**config.mk**
```make
export PLATFORM = ihp-sg13g2
export DESIGN_NAME = uart_tx_frame_flat
export DESIGN_NICKNAME = d
export VERILOG_FILES = /design/src/rtl/uart_tx_frame_pkg.sv /design/src/rtl/uart_tx_frame_if.sv /design/src/rtl/uart_tx_hold_reg.sv /design/src/rtl/uart_tx_frame.sv /design/src/flat_wrapper.sv
export SDC_FILE = /design/constraint.sdc
export NUM_CORES = 1
export LEC_CHECK = 0
export BUFFER_PORTS_ARGS = -buffer_cell sg13g2_buf_2
export CAP_MARGIN = 15
export CORE_AREA = 18 18 88 91
export CTS_CLUSTER_SIZE = 7
export DETAILED_ROUTE_END_ITERATION = 10
export DIE_AREA = 0 0 106 109
export GPL_TIMING_DRIVEN = 0
export PLACE_DENSITY = 0.78
export RECOVER_POWER = 100
export SKIP_CTS_REPAIR_TIMING = 1
export SLEW_MARGIN = 20
export SYNTH_ARGS = -nofsm -noshare
export SYNTH_HDL_FRONTEND = slang
export SYNTH_SLANG_ARGS = --single-unit
```
**constraint.sdc**
```tcl
create_clock -name clock -period 1.02 [get_ports clock]
set_input_delay 0.204 -clock clock [delete_from_list [all_inputs] [get_ports clock]]
set_output_delay 0.204 -clock clock [all_outputs]
set_load 0.01 [all_outputs]
```
**src/rtl/uart_tx_frame_pkg.sv**
```systemverilog
// rtl/uart_tx_frame_pkg.sv - shared types, parity constants and frame-length helper for the UART transmitter
package uart_pkg;

    typedef enum logic [2:0] {
        IDLE,
        START,
        DATA,
        PARITY,
        STOP
    } tx_state_t;

    localparam int PAR_NONE = 0;
    localparam int PAR_EVEN = 1;
    localparam int PAR_ODD  = 2;

    // Number of baud ticks a frame occupies, counted from the tick that leaves IDLE.
    function automatic int frame_len(input int data_bits, input int parity_mode, input int stop_bits);
        return 1 + data_bits + ((parity_mode != PAR_NONE) ? 1 : 0) + stop_bits;
    endfunction

endpackage

```
**src/rtl/uart_tx_frame_if.sv**
```systemverilog
// rtl/uart_tx_frame_if.sv - driver-side load handshake between byte producer and transmitter
interface uart_tx_frame_if #(
    parameter int DATA_BITS = 8
);
    logic [DATA_BITS-1:0] tx_data;
    logic                 xmit_go;
    logic                 tx_empty;
    logic                 tx_busy;

    modport master (
        output tx_data,
        output xmit_go,
        input  tx_empty,
        input  tx_busy
    );

    modport slave (
        input  tx_data,
        input  xmit_go,
        output tx_empty,
        output tx_busy
    );
endinterface

```
**src/rtl/uart_tx_hold_reg.sv**
```systemverilog
// rtl/uart_tx_hold_reg.sv - one-deep holding register with load handshake and empty flag
module uart_tx_hold_reg #(
    parameter int WIDTH = 8
) (
    input  logic             clock,
    input  logic             reset,
    input  logic             load,
    input  logic [WIDTH-1:0] load_data,
    input  logic             take,
    output logic             empty,
    output logic [WIDTH-1:0] data
);

    // Capture only while empty so a queued byte is never overwritten; the
    // shifter's take frees the slot. take and an accepted load cannot coincide
    // because take only happens while the register is full.
    always_ff @(posedge clock) begin
        if (reset) begin
            empty <= 1'b1;
            data  <= '0;
        end else if (load && empty) begin
            data  <= load_data;
            empty <= 1'b0;
        end else if (take) begin
            empty <= 1'b1;
        end
    end

endmodule

```
**src/rtl/uart_tx_frame.sv**
```systemverilog
// rtl/uart_tx_frame.sv - parametrised double-buffered UART transmitter; optional break via UART_TX_BREAK_EN
module uart_tx_frame
    import uart_pkg::*;
#(
    parameter int DATA_BITS   = 8,
    parameter int PARITY_MODE = 0,
    parameter int STOP_BITS   = 1
) (
    input  logic                  clock,
    input  logic                  reset,
    input  logic                  baud_tick,
`ifdef UART_TX_BREAK_EN
    input  logic                  tx_break,
`endif
    uart_tx_frame_if.slave        bus,
    output logic                  tx_out
);

    if (DATA_BITS < 5 || DATA_BITS > 9) begin : g_bad_data_bits
        $error("uart_tx_frame: DATA_BITS must be 5..9");
    end
    if (PARITY_MODE != PAR_NONE && PARITY_MODE != PAR_EVEN && PARITY_MODE != PAR_ODD) begin : g_bad_parity
        $error("uart_tx_frame: PARITY_MODE must be 0, 1 or 2");
    end
    if (STOP_BITS != 1 && STOP_BITS != 2) begin : g_bad_stop_bits
        $error("uart_tx_frame: STOP_BITS must be 1 or 2");
    end

    localparam logic [3:0] LAST_BIT  = 4'(DATA_BITS - 1);
    localparam logic       LAST_STOP = 1'(STOP_BITS - 1);
    localparam logic       ODD_FLIP  = (PARITY_MODE == PAR_ODD);

    logic                 hold_empty;
    logic [DATA_BITS-1:0] hold_data;
    logic                 take;

    tx_state_t            state, state_next;
    logic [DATA_BITS-1:0] shifter, shifter_next;
    logic [3:0]           bit_cnt, bit_cnt_next;
    logic                 stop_cnt, stop_cnt_next;
    logic                 parity_bit, parity_next;
    logic                 line, line_next;
    logic                 busy, busy_next;
    logic                 start_frame;
`ifdef UART_TX_BREAK_EN
    logic                 brk_active, brk_next;
`endif

    uart_tx_hold_reg #(
        .WIDTH(DATA_BITS)
    ) u_hold (
        .clock     (clock),
        .reset     (reset),
        .load      (bus.xmit_go),
        .load_data (bus.tx_data),
        .take      (take),
        .empty     (hold_empty),
        .data      (hold_data)
    );

    assign bus.tx_empty = hold_empty;
    assign bus.tx_busy  = busy;
    assign tx_out       = line;

    // Frame state and line register; everything visible on the pin is registered here.
    always_ff @(posedge clock) begin
        if (reset) begin
            state      <= IDLE;
            shifter    <= '0;
            bit_cnt    <= '0;
            stop_cnt   <= 1'b0;
            parity_bit <= 1'b0;
            line       <= 1'b1;
            busy       <= 1'b0;
`ifdef UART_TX_BREAK_EN
            brk_active <= 1'b0;
`endif
        end else begin
            state      <= state_next;
            shifter    <= shifter_next;
            bit_cnt    <= bit_cnt_next;
            stop_cnt   <= stop_cnt_next;
            parity_bit <= parity_next;
            line       <= line_next;
            busy       <= busy_next;
`ifdef UART_TX_BREAK_EN
            brk_active <= brk_next;
`endif
        end
    end

    // Next-state logic: the state names the bit being driven, and it only moves on baud ticks.
    always_comb begin
        state_next    = state;
        shifter_next  = shifter;
        bit_cnt_next  = bit_cnt;
        stop_cnt_next = stop_cnt;
        parity_next   = parity_bit;
        line_next     = line;
        take          = 1'b0;
        start_frame   = 1'b0;
`ifdef UART_TX_BREAK_EN
        brk_next      = 1'b0;
        if (tx_break) begin
            // Hold the line low and freeze; the holding register is untouched.
            line_next = 1'b0;
            brk_next  = 1'b1;
        end else if (brk_active) begin
            // Leaving break abandons whatever frame was in flight.
            state_next    = IDLE;
            line_next     = 1'b1;
            bit_cnt_next  = '0;
            stop_cnt_next = 1'b0;
        end else
`endif
        if (baud_tick) begin
            case (state)
                IDLE: begin
                    if (!hold_empty) begin
                        start_frame = 1'b1;
                    end
                end
                START: begin
                    line_next    = shifter[0];
                    bit_cnt_next = '0;
                    state_next   = DATA;
                end
                DATA: begin
                    if (bit_cnt == LAST_BIT) begin
                        if (PARITY_MODE != PAR_NONE) begin
                            line_next  = parity_bit;
                            state_next = PARITY;
                        end else begin
                            line_next     = 1'b1;
                            stop_cnt_next = 1'b0;
                            state_next    = STOP;
                        end
                    end else begin
                        bit_cnt_next = bit_cnt + 4'd1;
                        shifter_next = shifter >> 1;
                        line_next    = shifter[1];
                    end
                end
                PARITY: begin
                    line_next     = 1'b1;
                    stop_cnt_next = 1'b0;
                    state_next    = STOP;
                end
                STOP: begin
                    if (stop_cnt == LAST_STOP) begin
                        if (!hold_empty) begin
                            start_frame = 1'b1;
                        end else begin
                            line_next  = 1'b1;
                            state_next = IDLE;
                        end
                    end else begin
                        stop_cnt_next = stop_cnt + 1'b1;
                    end
                end
                default: begin
                    line_next  = 1'b1;
                    state_next = IDLE;
                end
            endcase

            // Shared by IDLE and the last stop bit so back-to-back frames have no gap.
            if (start_frame) begin
                take         = 1'b1;
                shifter_next = hold_data;
                parity_next  = (^hold_data) ^ ODD_FLIP;
                line_next    = 1'b0;
                state_next   = START;
            end
        end
        busy_next = (state_next != IDLE);
    end

endmodule

```
**src/flat_wrapper.sv**
```systemverilog
// flat-port wrapper written by rule: the top's interface ports become plain ports
module uart_tx_frame_flat import uart_pkg::*;
#(
    parameter int DATA_BITS   = 8,
    parameter int PARITY_MODE = 0,
    parameter int STOP_BITS   = 1
)
  (clock, reset, baud_tick, tx_out, bus_tx_data, bus_xmit_go, bus_tx_empty, bus_tx_busy);
  uart_tx_frame_if #(.DATA_BITS(DATA_BITS)) bus_i ();
  input  logic clock;
  input  logic reset;
  input  logic baud_tick;
  output logic tx_out;
  input wire logic [$bits(bus_i.tx_data)-1:0] bus_tx_data;
  input wire logic [$bits(bus_i.xmit_go)-1:0] bus_xmit_go;
  output wire logic [$bits(bus_i.tx_empty)-1:0] bus_tx_empty;
  output wire logic [$bits(bus_i.tx_busy)-1:0] bus_tx_busy;
  assign bus_i.tx_data = bus_tx_data;
  assign bus_i.xmit_go = bus_xmit_go;
  assign bus_tx_empty = bus_i.tx_empty;
  assign bus_tx_busy = bus_i.tx_busy;
  uart_tx_frame #(.DATA_BITS(DATA_BITS), .PARITY_MODE(PARITY_MODE), .STOP_BITS(STOP_BITS)) u_core (.clock(clock), .reset(reset), .baud_tick(baud_tick), .bus(bus_i), .tx_out(tx_out));
endmodule
```
* After elaboration in Yosys (flattened, before gate mapping)
Cells that the tools add are included.
Word-level totals: bits in registers 27, input bits 12, logic and storage cells 59
Cells by class: $add $sub $neg 2, equality and inequality tests 11, reduce and logical (&&, ||, !) cells 11, mux-type cells 27
Operator list (count):
- 8-bit 2-to-1 mux | 3
- 3-bit 2-to-1 mux | 5
- 3-bit case mux with 5 select lines | 1
- 1-bit 2-to-1 mux | 13
- 3-bit AND reduction | 3
- 4-bit case mux with 2 select lines | 1
- 3-bit by 2-bit == test with 1-bit output, second input constant | 2
- 2-bit nonzero test | 3
- 3-bit nonzero test | 2
- 4-bit by 1-bit adder with 4-bit output, second input constant | 1
- 4-bit by 3-bit == test with 1-bit output, second input constant | 1
- 4-bit 2-to-1 mux | 1
- 2-bit by 1-bit != test with 1-bit output, second input constant | 2
- 2-bit != test, second input constant | 2
- 1-bit case mux with 4 select lines | 1
- 4-bit AND reduction | 1
- 3-bit by 1-bit == test with 1-bit output, second input constant | 1
- 3-bit == test, second input constant | 1
- 3-bit zero test | 1
- 3-bit by 2-bit != test with 1-bit output, second input constant | 1
- 3-bit != test, second input constant | 1
- 1-bit case mux with 3 select lines | 1
- 1-bit case mux with 2 select lines | 1
- 1-bit adder, second input constant | 1
- 1-bit logical AND | 1

* Logic depth before layout (Yosys ltp)
Gate-level depths: netlist of the first run.
depth after elaboration 8, gate-level depth with buffers 6, depth with buffers taken out 4

* Cells and area by module
A second synthesis of the first run with hierarchy kept.
Unflattened totals: cell total of the unflattened synthesis 156, area, all modules 2665.3 sq um
Modules (own cells, without submodules):
- uart_tx_frame | area each 1823.4 sq um, cells each 115, times used 1
- uart_tx_hold_reg | area each 841.9 sq um, cells each 41, times used 1

* Worst setup path after synthesis of the first run
No wires, ideal clock.
path kind register to register, from register u_core.u_hold.empty, to register u_core.shifter[6], stages on the path, launching flop included 6, arrival time 0.768 ns, setup slack 0.130 ns, clock period less this slack 0.890 ns, required time 0.898 ns, path buffers 1, cells stage by stage dfrbpq_1 nor3_2 buf_8 nand2b_1 a21oi_1 mux2_1
Between the ends: longest elaborated chain between the ends 6, elaborated cells between the ends (all ways) 8, those cells by class eq/ne (1); mux (5); reduce/logical (2)
Ends and longest elaborated chain:
- start: declaration | RTL line uart_tx_hold_reg.sv:10 | output logic empty,
- start signal: assignment | RTL line uart_tx_hold_reg.sv:19 | empty <= 1'b1;
- start signal: assignment | RTL line uart_tx_hold_reg.sv:23 | empty <= 1'b0;
- start signal: assignment | RTL line uart_tx_hold_reg.sv:25 | empty <= 1'b1;
- 1-bit 2-to-1 mux (*) | RTL line uart_tx_frame.sv:119, uart_tx_frame.sv:151
- 1-bit 2-to-1 mux | RTL line uart_tx_frame.sv:150 | if (stop_cnt == LAST_STOP) begin
- 1-bit case mux with 2 select lines (*) | RTL line uart_tx_frame.sv:117 | case (state)
- 1-bit 2-to-1 mux (*) | RTL line uart_tx_frame.sv:116 | if (baud_tick) begin
- 2-bit != test (no line) or 2-bit nonzero test (tied branches)
- 3-bit AND reduction (no line)
- end signal: assignment | RTL line uart_tx_frame.sv:80 | shifter <= shifter_next;
- end: declaration | RTL line uart_tx_frame.sv:38 | logic [DATA_BITS-1:0] shifter, shifter_next;
Mark *: on every way between the ends. The rest lies on a longest branch, timed or not. The select of a mux whose other input is x is not followed. A chain may end at the register's enable or synchronous reset.

* Final worst setup path of the first run
from register u_core.state[1], to register u_core.shifter[6]
Between the ends: longest elaborated chain between the ends 5, elaborated cells between the ends (all ways) 9, those cells by class eq/ne (3); mux (3); reduce/logical (3)
Ends and longest elaborated chain:
- start: declaration | RTL line uart_tx_frame.sv:37 | tx_state_t state, state_next;
- start signal: assignment | RTL line uart_tx_frame.sv:79 | state <= state_next;
- 3-bit == test or 3-bit zero test (tied branches) | RTL line uart_tx_frame.sv:117
- 1-bit case mux with 2 select lines | RTL line uart_tx_frame.sv:117
- 1-bit 2-to-1 mux | RTL line uart_tx_frame.sv:116
- 2-bit != test (no line) or 2-bit nonzero test (tied branches)
- 3-bit AND reduction (no line)
Parallel ways exist; a longest one is shown, timed or not. The select of a mux whose other input is x is not followed.

==> results.toml, run 1 <==
[timing]
max_slew.worst_pin.slew_ps = 199
setup_tns_ps = -131
slew_viol_final = 0
period_needed_ps = 1070
drv_fanout = 0
setup_viol = 6
clock_skew_ps = 5.93
finalHoldViolations = 0
fin_crit_sh_pct = 105
fin_ws_ps = -51.1
slew_headroom_pct = 92.1
rsz0062_at_grt = "true"
fmax_ghz = 0.934

[floorplanning]
dieArea_mm2 = 0.0116
start_util_pct = 51.8
die_w_um = 106
coreArea_mm2 = 0.00500
fp-row-count = 19
nWellTaps = 0
die_y_um = 109
ioPinCount = 15

[worst_setup_path]
cp.arrival_ps = 1150
start_kind = "flop"
cp_max_fo = 8
cp_slowest_cell = "dfrbpq_1"
worstPathBufferInverterCount = 5
crit_chain = "buf_8, buf_16, nor3_2, buf_8, buf_16, buf_16, nand2b_1, a21oi_2, mux2_1"
crit_top_cell = "buf_16"
required_ps = 1100
max_stage_delay_ps = 190
end_kind = "flop"
criticalPathCategory = "reg2reg"
cp_top_family = "buffers and inverters"

[place]
hpwl_um = 3610
dp_slack_ps = -338
port_buffers = 13
routabilityCongestion = 0.486

[final_layout]
drive_gt1_share_pct = 18.9
fillCellCount = 249
mostFrequentLayoutCells = "nand2_1 (30), tiehi (26), dfrbpq_1 (24)"
seq_area_mm2 = 0.00128
n_antenna_cell = 0
multiInputGateArea_mm2 = 0.00122
mostFrequentLayoutCell = "nand2_1"
fin_nets = 240
syn_to_final_growth_pct = 26.5

[clocking]
cts_max_path_buffers = 2
root_buffer = "buf_4"
cts_buffers = 5
clk_latency_ps = 200
cts_tree = "built"
cts.sink_count = 26
clk_pin_slew_worst_paths_ps = 50
htree_levels = 2

[hold_path]
hp-class = "in2reg"

[power]
p_total_mw = 2.06
ir_drop_mv = 7.17
leakagePower_nw = 126
power_density_mw_per_mm2 = 630

[job]
drv_cap = 0

[routing]
route.vias.total = 1345
via_per_inst = 5.90
drtIter0Drc = 129
wl_um = 4910
drcViolationCount = 0
wl_metal3_um = 1830
wl_per_cell_um = 21.5
ant_nets = 0
metal2_length_um = 2650
route.metal4.wl_um = 439
dr.pass1.iters = 4

[grt]
grt_max_degree = 9
grt_util_all_layers_pct = 6.01
antenna_found_initial = 0
grt_pass1_vias = 1240
grt_remaining_overflow = 0
grt_first_pass_wirelength_um = 7680

[run_status]
status = "finished, violations left"
violations = "setup timing"

[synthesis]
synth.cell_area_mm2 = 0.00259
yosysSeqAreaShare_pct = 49.2
yosys_warnings = 1
postSynthCellCount = 167
synth_cell_types = 25
ys_ff_latch = 26
avgSynthCellArea_um2 = 15.5
worst paths after layout:
check	from	to	slack, ps	cells past startpoint
max	u_core.state[1]	u_core.shifter[6]	-50	9
min	bus_tx_data[5]	u_core.u_hold.data[5]	180	3
min reg2reg	u_core.u_hold.data[5]	u_core.u_hold.data[5]	300	2
max reg2reg	u_core.state[1]	u_core.shifter[6]	-50	9
Yosys cell counts (all sizes together):
master	number	share of area, %
buf	9	4.0
a21oi	26	9.1
nor4	3	1.3
dfrbpq	26	49
a22oi	1	0.42
nor2	4	1.1
or3	1	0.49
nand3	1	0.35
nand2	33	9.2
nor3	8	3.1
nor2b	14	5.0
and2	3	1.1
xnor2	1	0.56
inv	7	1.5
a221oi	2	1.1
nand2b	10	3.5
nand4	1	0.42
tiehi	1	0.28
mux2	7	4.9
a21o	2	0.98
o21ai	7	2.5
through the flow:
stage / cells / instance area [um2] / hold WS (ps) / utilization, %
final: 228 / 3280 / 177 / 65.6
after global routing: 228 / 3280 / 161 / 65.6
after CTS: 218 / 3020 / 170 / 60.4
after detailed placement: 211 / 2930 / 294 / 58.7
after global placement: 205 / 2890 / 289 / 57.8
after floorplan: 192 / 2770 / 272 / -
cell type report:
cell class / count / area share [%]
Clock inverter: 2 / 0.332
Multi-Input combinational cell: 124 / 37.2
Tie cell: 26 / 5.76
Clock buffer: 5 / 2.21
Sequential cell: 26 / 39.0
Timing Repair Buffer: 29 / 10.2
Buffer: 9 / 3.99
Inverter: 7 / 1.33
power by group:
| group | internal, mW | switching [mW] |
|---|---|---|
| Combinational | 0.117 | 0.112 |
| Clock | 0.187 | 0.220 |
| Sequential | 1.41 | 0.0158 |
| Total | 1.72 | 0.347 |
routing by layer:
metal	GRT usage, %	vias up	share of wire (%)
Metal1	-	681	-
Metal2	16.4	596	54
Metal3	8.36	68	37
Metal4	0.163	0	8.9
Metal5	0	-	0
worst reg2reg max path: stages, from the launching register on:
cell and delay (ps):
dfrbpq_1 190, buf_8 80, buf_16 70, nor3_2 100, buf_8 120, buf_16 70, buf_16 70, nand2b_1 70
a21oi_2 70, mux2_1 120
sequential cells by signal (all words and copies together), names as in the netlist:
name                 cells
u_core.shifter           8
u_core.bit_cnt           4
u_core.u_hold.empty      1
u_core.bus.tx_busy       1
u_core.state             3
u_core.tx_out            1
u_core.u_hold.data       8
cells by family after synthesis:
family	Yosys count	share of synthesized area [%]
other	1	0.280
xor gates and xnor gates	1	0.560
and+or+nand+nor	78	25.6
DFF	26	49.2
muxes	7	4.90
buffers and inverters	16	5.46
AOI/OAI and AO/OA	38	14.1
Note: power is estimated with default switching activity, not from simulation.
==> run 2: changes to the inputs <==
==> constraint.sdc (replaced) <==
create_clock -name clock -period 1.32 [get_ports clock]
set_input_delay 0.264 -clock clock [delete_from_list [all_inputs] [get_ports clock]]
set_output_delay 0.264 -clock clock [all_outputs]
set_load 0.01 [all_outputs]
==> results.toml, run 2 (same netlist as run 1, synthesis figures left out) <==
[floorplanning]
ioPinCount = 15
coreArea_mm2 = 0.00500
fp-row-count = 19
dieArea_mm2 = 0.0116
die_y_um = 109
start_util_pct = 51.8
die_w_um = 106
nWellTaps = 0

[clocking]
cts.sink_count = 26
cts_max_path_buffers = 2
root_buffer = "buf_4"
cts_tree = "built"
htree_levels = 2
clk_latency_ps = 200
cts_buffers = 5
clk_pin_slew_worst_paths_ps = 50

[power]
ir_drop_mv = 5.81
power.switching_mw = 0.257
power_frac_seq_pct = 70.7
leakagePower_nw = 133
power_density_mw_per_mm2 = 512
sw_frac_of_total_pct = 16.5
clock_power_share_pct = 20.2
power.internal_mw = 1.30
p_comb_share_pct = 9.1

[grt]
grt_first_pass_wirelength_um = 7680
grt_util_all_layers_pct = 6.01
grt_max_degree = 9
grt_use_metal3_pct = 8.36
grt_busiest_layer = "Metal2"
metal2_usage_pct = 16.4
grt_pass1_vias = 1240
antenna_found_initial = 0
grt_remaining_overflow = 0
metal4_usage_pct = 0.163

[place]
dp_cells = 211
port_buffers = 13
hpwl_um = 3610
routabilityCongestion = 0.486
place_area_mm2 = 0.00293

[timing]
setup_viol = 0
max_slew.worst_pin.slew_ps = 226
period_needed_ps = 1260
whs_ps = 238
finalHoldViolations = 0
slew_viol_final = 0
drv_fanout = 0
slew_headroom_pct = 91.0
fin_crit_sh_pct = 95.3
clock_skew_ps = 5.16
fmax_ghz = 0.795
rsz0062_at_grt = "false"

[final_layout]
final_area_mm2 = 0.00304
syn_to_final_growth_pct = 17.4
fillCellCount = 278
drive_gt1_share_pct = 10.0
fin_nets = 232
final_cells = 220
fin_util_pct = 60.8
mostFrequentLayoutCell = "nand2_1"
top_regs = "u_core.shifter x8, u_core.u_hold.data x8, u_core.bit_cnt x4"
n_antenna_cell = 0
mostFrequentLayoutCells = "nand2_1 (33), a21oi_1 (26), dfrbpq_1 (26), tiehi (26), buf_1 (15)"

[worst_setup_path]
criticalPathCategory = "reg2reg"
crit_chain = "buf_8, buf_1, nor3_2, buf_8, buf_8, buf_2, nand2_1, a21oi_1, mux2_1"
cp.arrival_ps = 1340
cp_max_fo = 8
crit_top_cell = "buf_8"
start_kind = "flop"
cp_slowest_cell = "dfrbpq_1"
max_stage_delay_ps = 190
rr_startpoint = "u_core.state[1]"
required_ps = 1400
end_kind = "flop"
critPathLaunch = "u_core.state[1]"

[hold_path]
hp-class = "in2reg"
min_from = "bus_tx_data[5]"

[routing]
route.vias.total = 1273
wl_um = 4570
drcViolationCount = 0
ant_nets = 0
wl_per_cell_um = 20.8
via_per_inst = 5.79
dr.pass1.iters = 4
drtIter0Drc = 122

[job]
drv_cap = 0

[run_status]
status = "finished clean"
run 2: changes by cell type in the layout (fill, tap and decap cells not counted), sizes merged:
cell and delta:
buf -8
run 2: area by class of cell:
cell class / instances / area [um2] / share of cell area, %
Buffer: 9 / 99.8 / 3.28
Clock buffer: 5 / 72.6 / 2.39
Clock inverter: 2 / 10.9 / 0.358
Inverter: 7 / 38.1 / 1.25
Multi-Input combinational cell: 124 / 1170 / 38.4
Sequential cell: 26 / 1270 / 41.9
Tie cell: 26 / 189 / 6.21
Timing Repair Buffer: 21 / 189 / 6.21
run 2: path summary, 6_finish.rpt:
kind,endpoint,slack (ps),cells past startpoint
setup / recovery,u_core.shifter[6],60,9
hold / removal,u_core.u_hold.data[5],240,3
setup reg to reg,u_core.shifter[6],60,9
hold reg to reg,u_core.bit_cnt[3],300,2
run 2: metal layers:
| layer | vias to the layer above | wire length [um] |
|---|---|---|
| Metal5 | - | 0 |
| Metal4 | 0 | 305 |
| Metal3 | 57 | 1770 |
| Metal2 | 556 | 2500 |
| Metal1 | 660 | - |
run 2: per-stage QoR:
stage / TNS (ps) / setup slack, ps / power, mW
finish: 0 / 62.5 / 1.56
global route: 0 / 13.2 / 1.61
CTS: -136 / -73.5 / 1.56
detailed placement: -38.1 / -38.1 / 1.25
global placement: 0 / 315 / 1.24
floorplan: 0 / 430 / 1.21
run 2: power groups by stage:
| stage | registers, mW | clock network, mW | logic (mW) |
|---|---|---|---|
| 6_report | 1.10 | 0.314 | 0.141 |
| 3_5_place_dp | 1.12 | 0 | 0.133 |
| 5_1_grt | 1.10 | 0.355 | 0.159 |
| 2_1_floorplan | 1.11 | 0 | 0.0915 |
| 4_1_cts | 1.10 | 0.324 | 0.134 |
| 3_3_place_gp | 1.11 | 0 | 0.125 |
run 2: critical path: cells and delay by family, from the launching register on:
kind / cells / cell delay, ps
AO/OA/AOI/OAI: 1 / 110
multiplexers: 1 / 120
AND/OR/NAND/NOR: 2 / 200
buffers and inverters: 5 / 510
flip-flops: 1 / 190
==> run 3: changes to the inputs <==
--- a/config.mk
+++ b/config.mk
@@ -7,10 +7,10 @@
 export LEC_CHECK = 0
 export BUFFER_PORTS_ARGS = -buffer_cell sg13g2_buf_2
 export CAP_MARGIN = 15
-export CORE_AREA = 18 18 88 91
+export CORE_AREA = 20 20 90 93
 export CTS_CLUSTER_SIZE = 7
 export DETAILED_ROUTE_END_ITERATION = 10
-export DIE_AREA = 0 0 106 109
+export DIE_AREA = 0 0 110 113
 export GPL_TIMING_DRIVEN = 0
 export PLACE_DENSITY = 0.78
 export RECOVER_POWER = 100
==> results.toml, run 3 (same netlist as run 1, synthesis figures left out) <==
[routing]
via_per_inst = 5.56
wl_per_cell_um = 20.3
top_layer = "Metal4"
metal2_length_um = 2540
drcViolationCount = 0
ant_nets = 0
dr.pass1.iters = 4
wl_um = 4460
drtIter0Drc = 125
wl_metal3_um = 1730
route.vias.total = 1224
route.metal4.wl_um = 197

[timing]
max_slew.worst_pin.slew_ps = 267
fin_crit_sh_pct = 90.8
period_needed_ps = 1200
setup_viol = 0
rsz0062_at_grt = "false"
slew_viol_final = 0
clock_skew_ps = 2.58
slew_headroom_pct = 89.4
finalHoldViolations = 0
fmax_ghz = 0.834
drv_fanout = 0

[power]
p_comb_share_pct = 8.7
power_density_mw_per_mm2 = 512
p_total_mw = 1.55
sw_frac_of_total_pct = 16.4
ir_drop_mv = 6.52
power.switching_mw = 0.254
leakagePower_nw = 118
power.internal_mw = 1.29
power_frac_seq_pct = 71.2
clock_power_share_pct = 20.1

[worst_setup_path]
cp.arrival_ps = 1280
rr_worst_depth = 8
criticalPathCategory = "reg2reg"
cp_top_family = "buffers and inverters"
end_kind = "flop"
required_ps = 1400
start_kind = "flop"
r2r_end = "u_core.shifter[6]"
cp_max_fo = 8
crit_top_cell = "buf_8"
rr_startpoint = "u_core.state[1]"
r2r_slack_ps = 120
max_stage_delay_ps = 190
worstPathBufferInverterCount = 4
crit_chain = "buf_8, buf_1, nor3_2, buf_8, buf_2, nand2_1, a21oi_1, mux2_1"
cp_slowest_cell = "dfrbpq_1"
critPathLaunch = "u_core.state[1]"

[hold_path]
hp-class = "in2reg"
min_from = "bus_tx_data[5]"
hold_depth = 3
min_to = "u_core.u_hold.data[5]"

[grt]
grt_first_pass_wirelength_um = 7300
grt_pass1_vias = 1205
antenna_found_initial = 0
grt_util_all_layers_pct = 5.44
grt_max_degree = 9
grt_remaining_overflow = 0

[job]
drv_cap = 0

[final_layout]
final_cells = 220
mostFrequentLayoutCell = "nand2_1"
fin_nets = 232
drive_gt1_share_pct = 9.55
syn_to_final_growth_pct = 16.7
mostFrequentLayoutCells = "nand2_1 (33), a21oi_1 (26), dfrbpq_1 (26), tiehi (26), buf_1 (16)"
top_regs = "u_core.shifter x8, u_core.u_hold.data x8, u_core.bit_cnt x4"
n_antenna_cell = 0

[place]
dp_cells = 211
routabilityCongestion = 0.513
hpwl_um = 3450
port_buffers = 13

[clocking]
cts.sink_count = 26
cts_tree = "built"
clk_pin_slew_worst_paths_ps = 50
cts_max_path_buffers = 2
htree_levels = 2
clk_latency_ps = 190
cts_buffers = 5
root_buffer = "buf_4"

[floorplanning]
fp-row-count = 18
die_w_um = 110
ioPinCount = 15
nWellTaps = 0
dieArea_mm2 = 0.0124
die_y_um = 113
coreArea_mm2 = 0.00474
start_util_pct = 54.7

[run_status]
status = "finished clean"
==> run 3: layout make-up <==
| class | instances | area [um2] |
|---|---|---|
| Buffer | 9 | 99.8 |
| Multi-Input combinational cell | 124 | 1170 |
| Fill cell | 258 | 1710 |
| Timing Repair Buffer | 21 | 172 |
| Inverter | 7 | 38.1 |
| Clock inverter | 2 | 10.9 |
| Tie cell | 26 | 189 |
| Sequential cell | 26 | 1270 |
| Clock buffer | 5 | 72.6 |
==> run 3: worst max path at each step <==
stage	to	slack, ps	depth (start not counted)
floorplan	u_core.shifter[6]	430	5
global placement	u_core.shifter[2]	310	5
detailed placement	u_core.shifter[6]	-30	8
CTS	u_core.shifter[2]	-40	8
global route	u_core.shifter[2]	40	8
finish	u_core.shifter[6]	120	8
==> run 3: worst reg2reg max path: cells and delay by family, from the launching register on <==
family | cells | stage delay, ps
AND/OR/NAND/NOR | 2 | 230
AO/OA/AOI/OAI | 1 | 90
buffers and inverters | 4 | 460
multiplexers | 1 | 120
flip-flops | 1 | 190
==> run 3: routing by layer <==
| layer | GRT usage [%] | vias to the layer above |
|---|---|---|
| Metal4 | 0.160 | 0 |
| Metal2 | 15.5 | 531 |
| Metal1 | - | 657 |
| Metal5 | 0 | - |
| Metal3 | 7.36 | 36 |
==> run 3: metrics by stage <==
stage	setup WS (ps)	cell area (um2)	setup TNS [ps]	utilization [%]	hold WS (ps)
detailed placement	-30.7	2930	-111	62.0	294
finish	121	3020	0	63.9	237
floorplan	430	2770	0	-	272
global route	35.7	3020	0	63.9	226
global placement	307	2890	0	61.0	291
CTS	-44.1	3020	-219	63.7	232
==> run 3: power groups by stage <==
stage	Sequential [mW]	Combinational (mW)	Clock (mW)
global placement	1.12	0.124	0
detailed placement	1.12	0.133	0
finish	1.10	0.135	0.311
global route	1.10	0.151	0.345
floorplan	1.11	0.0915	0
CTS	1.10	0.134	0.319
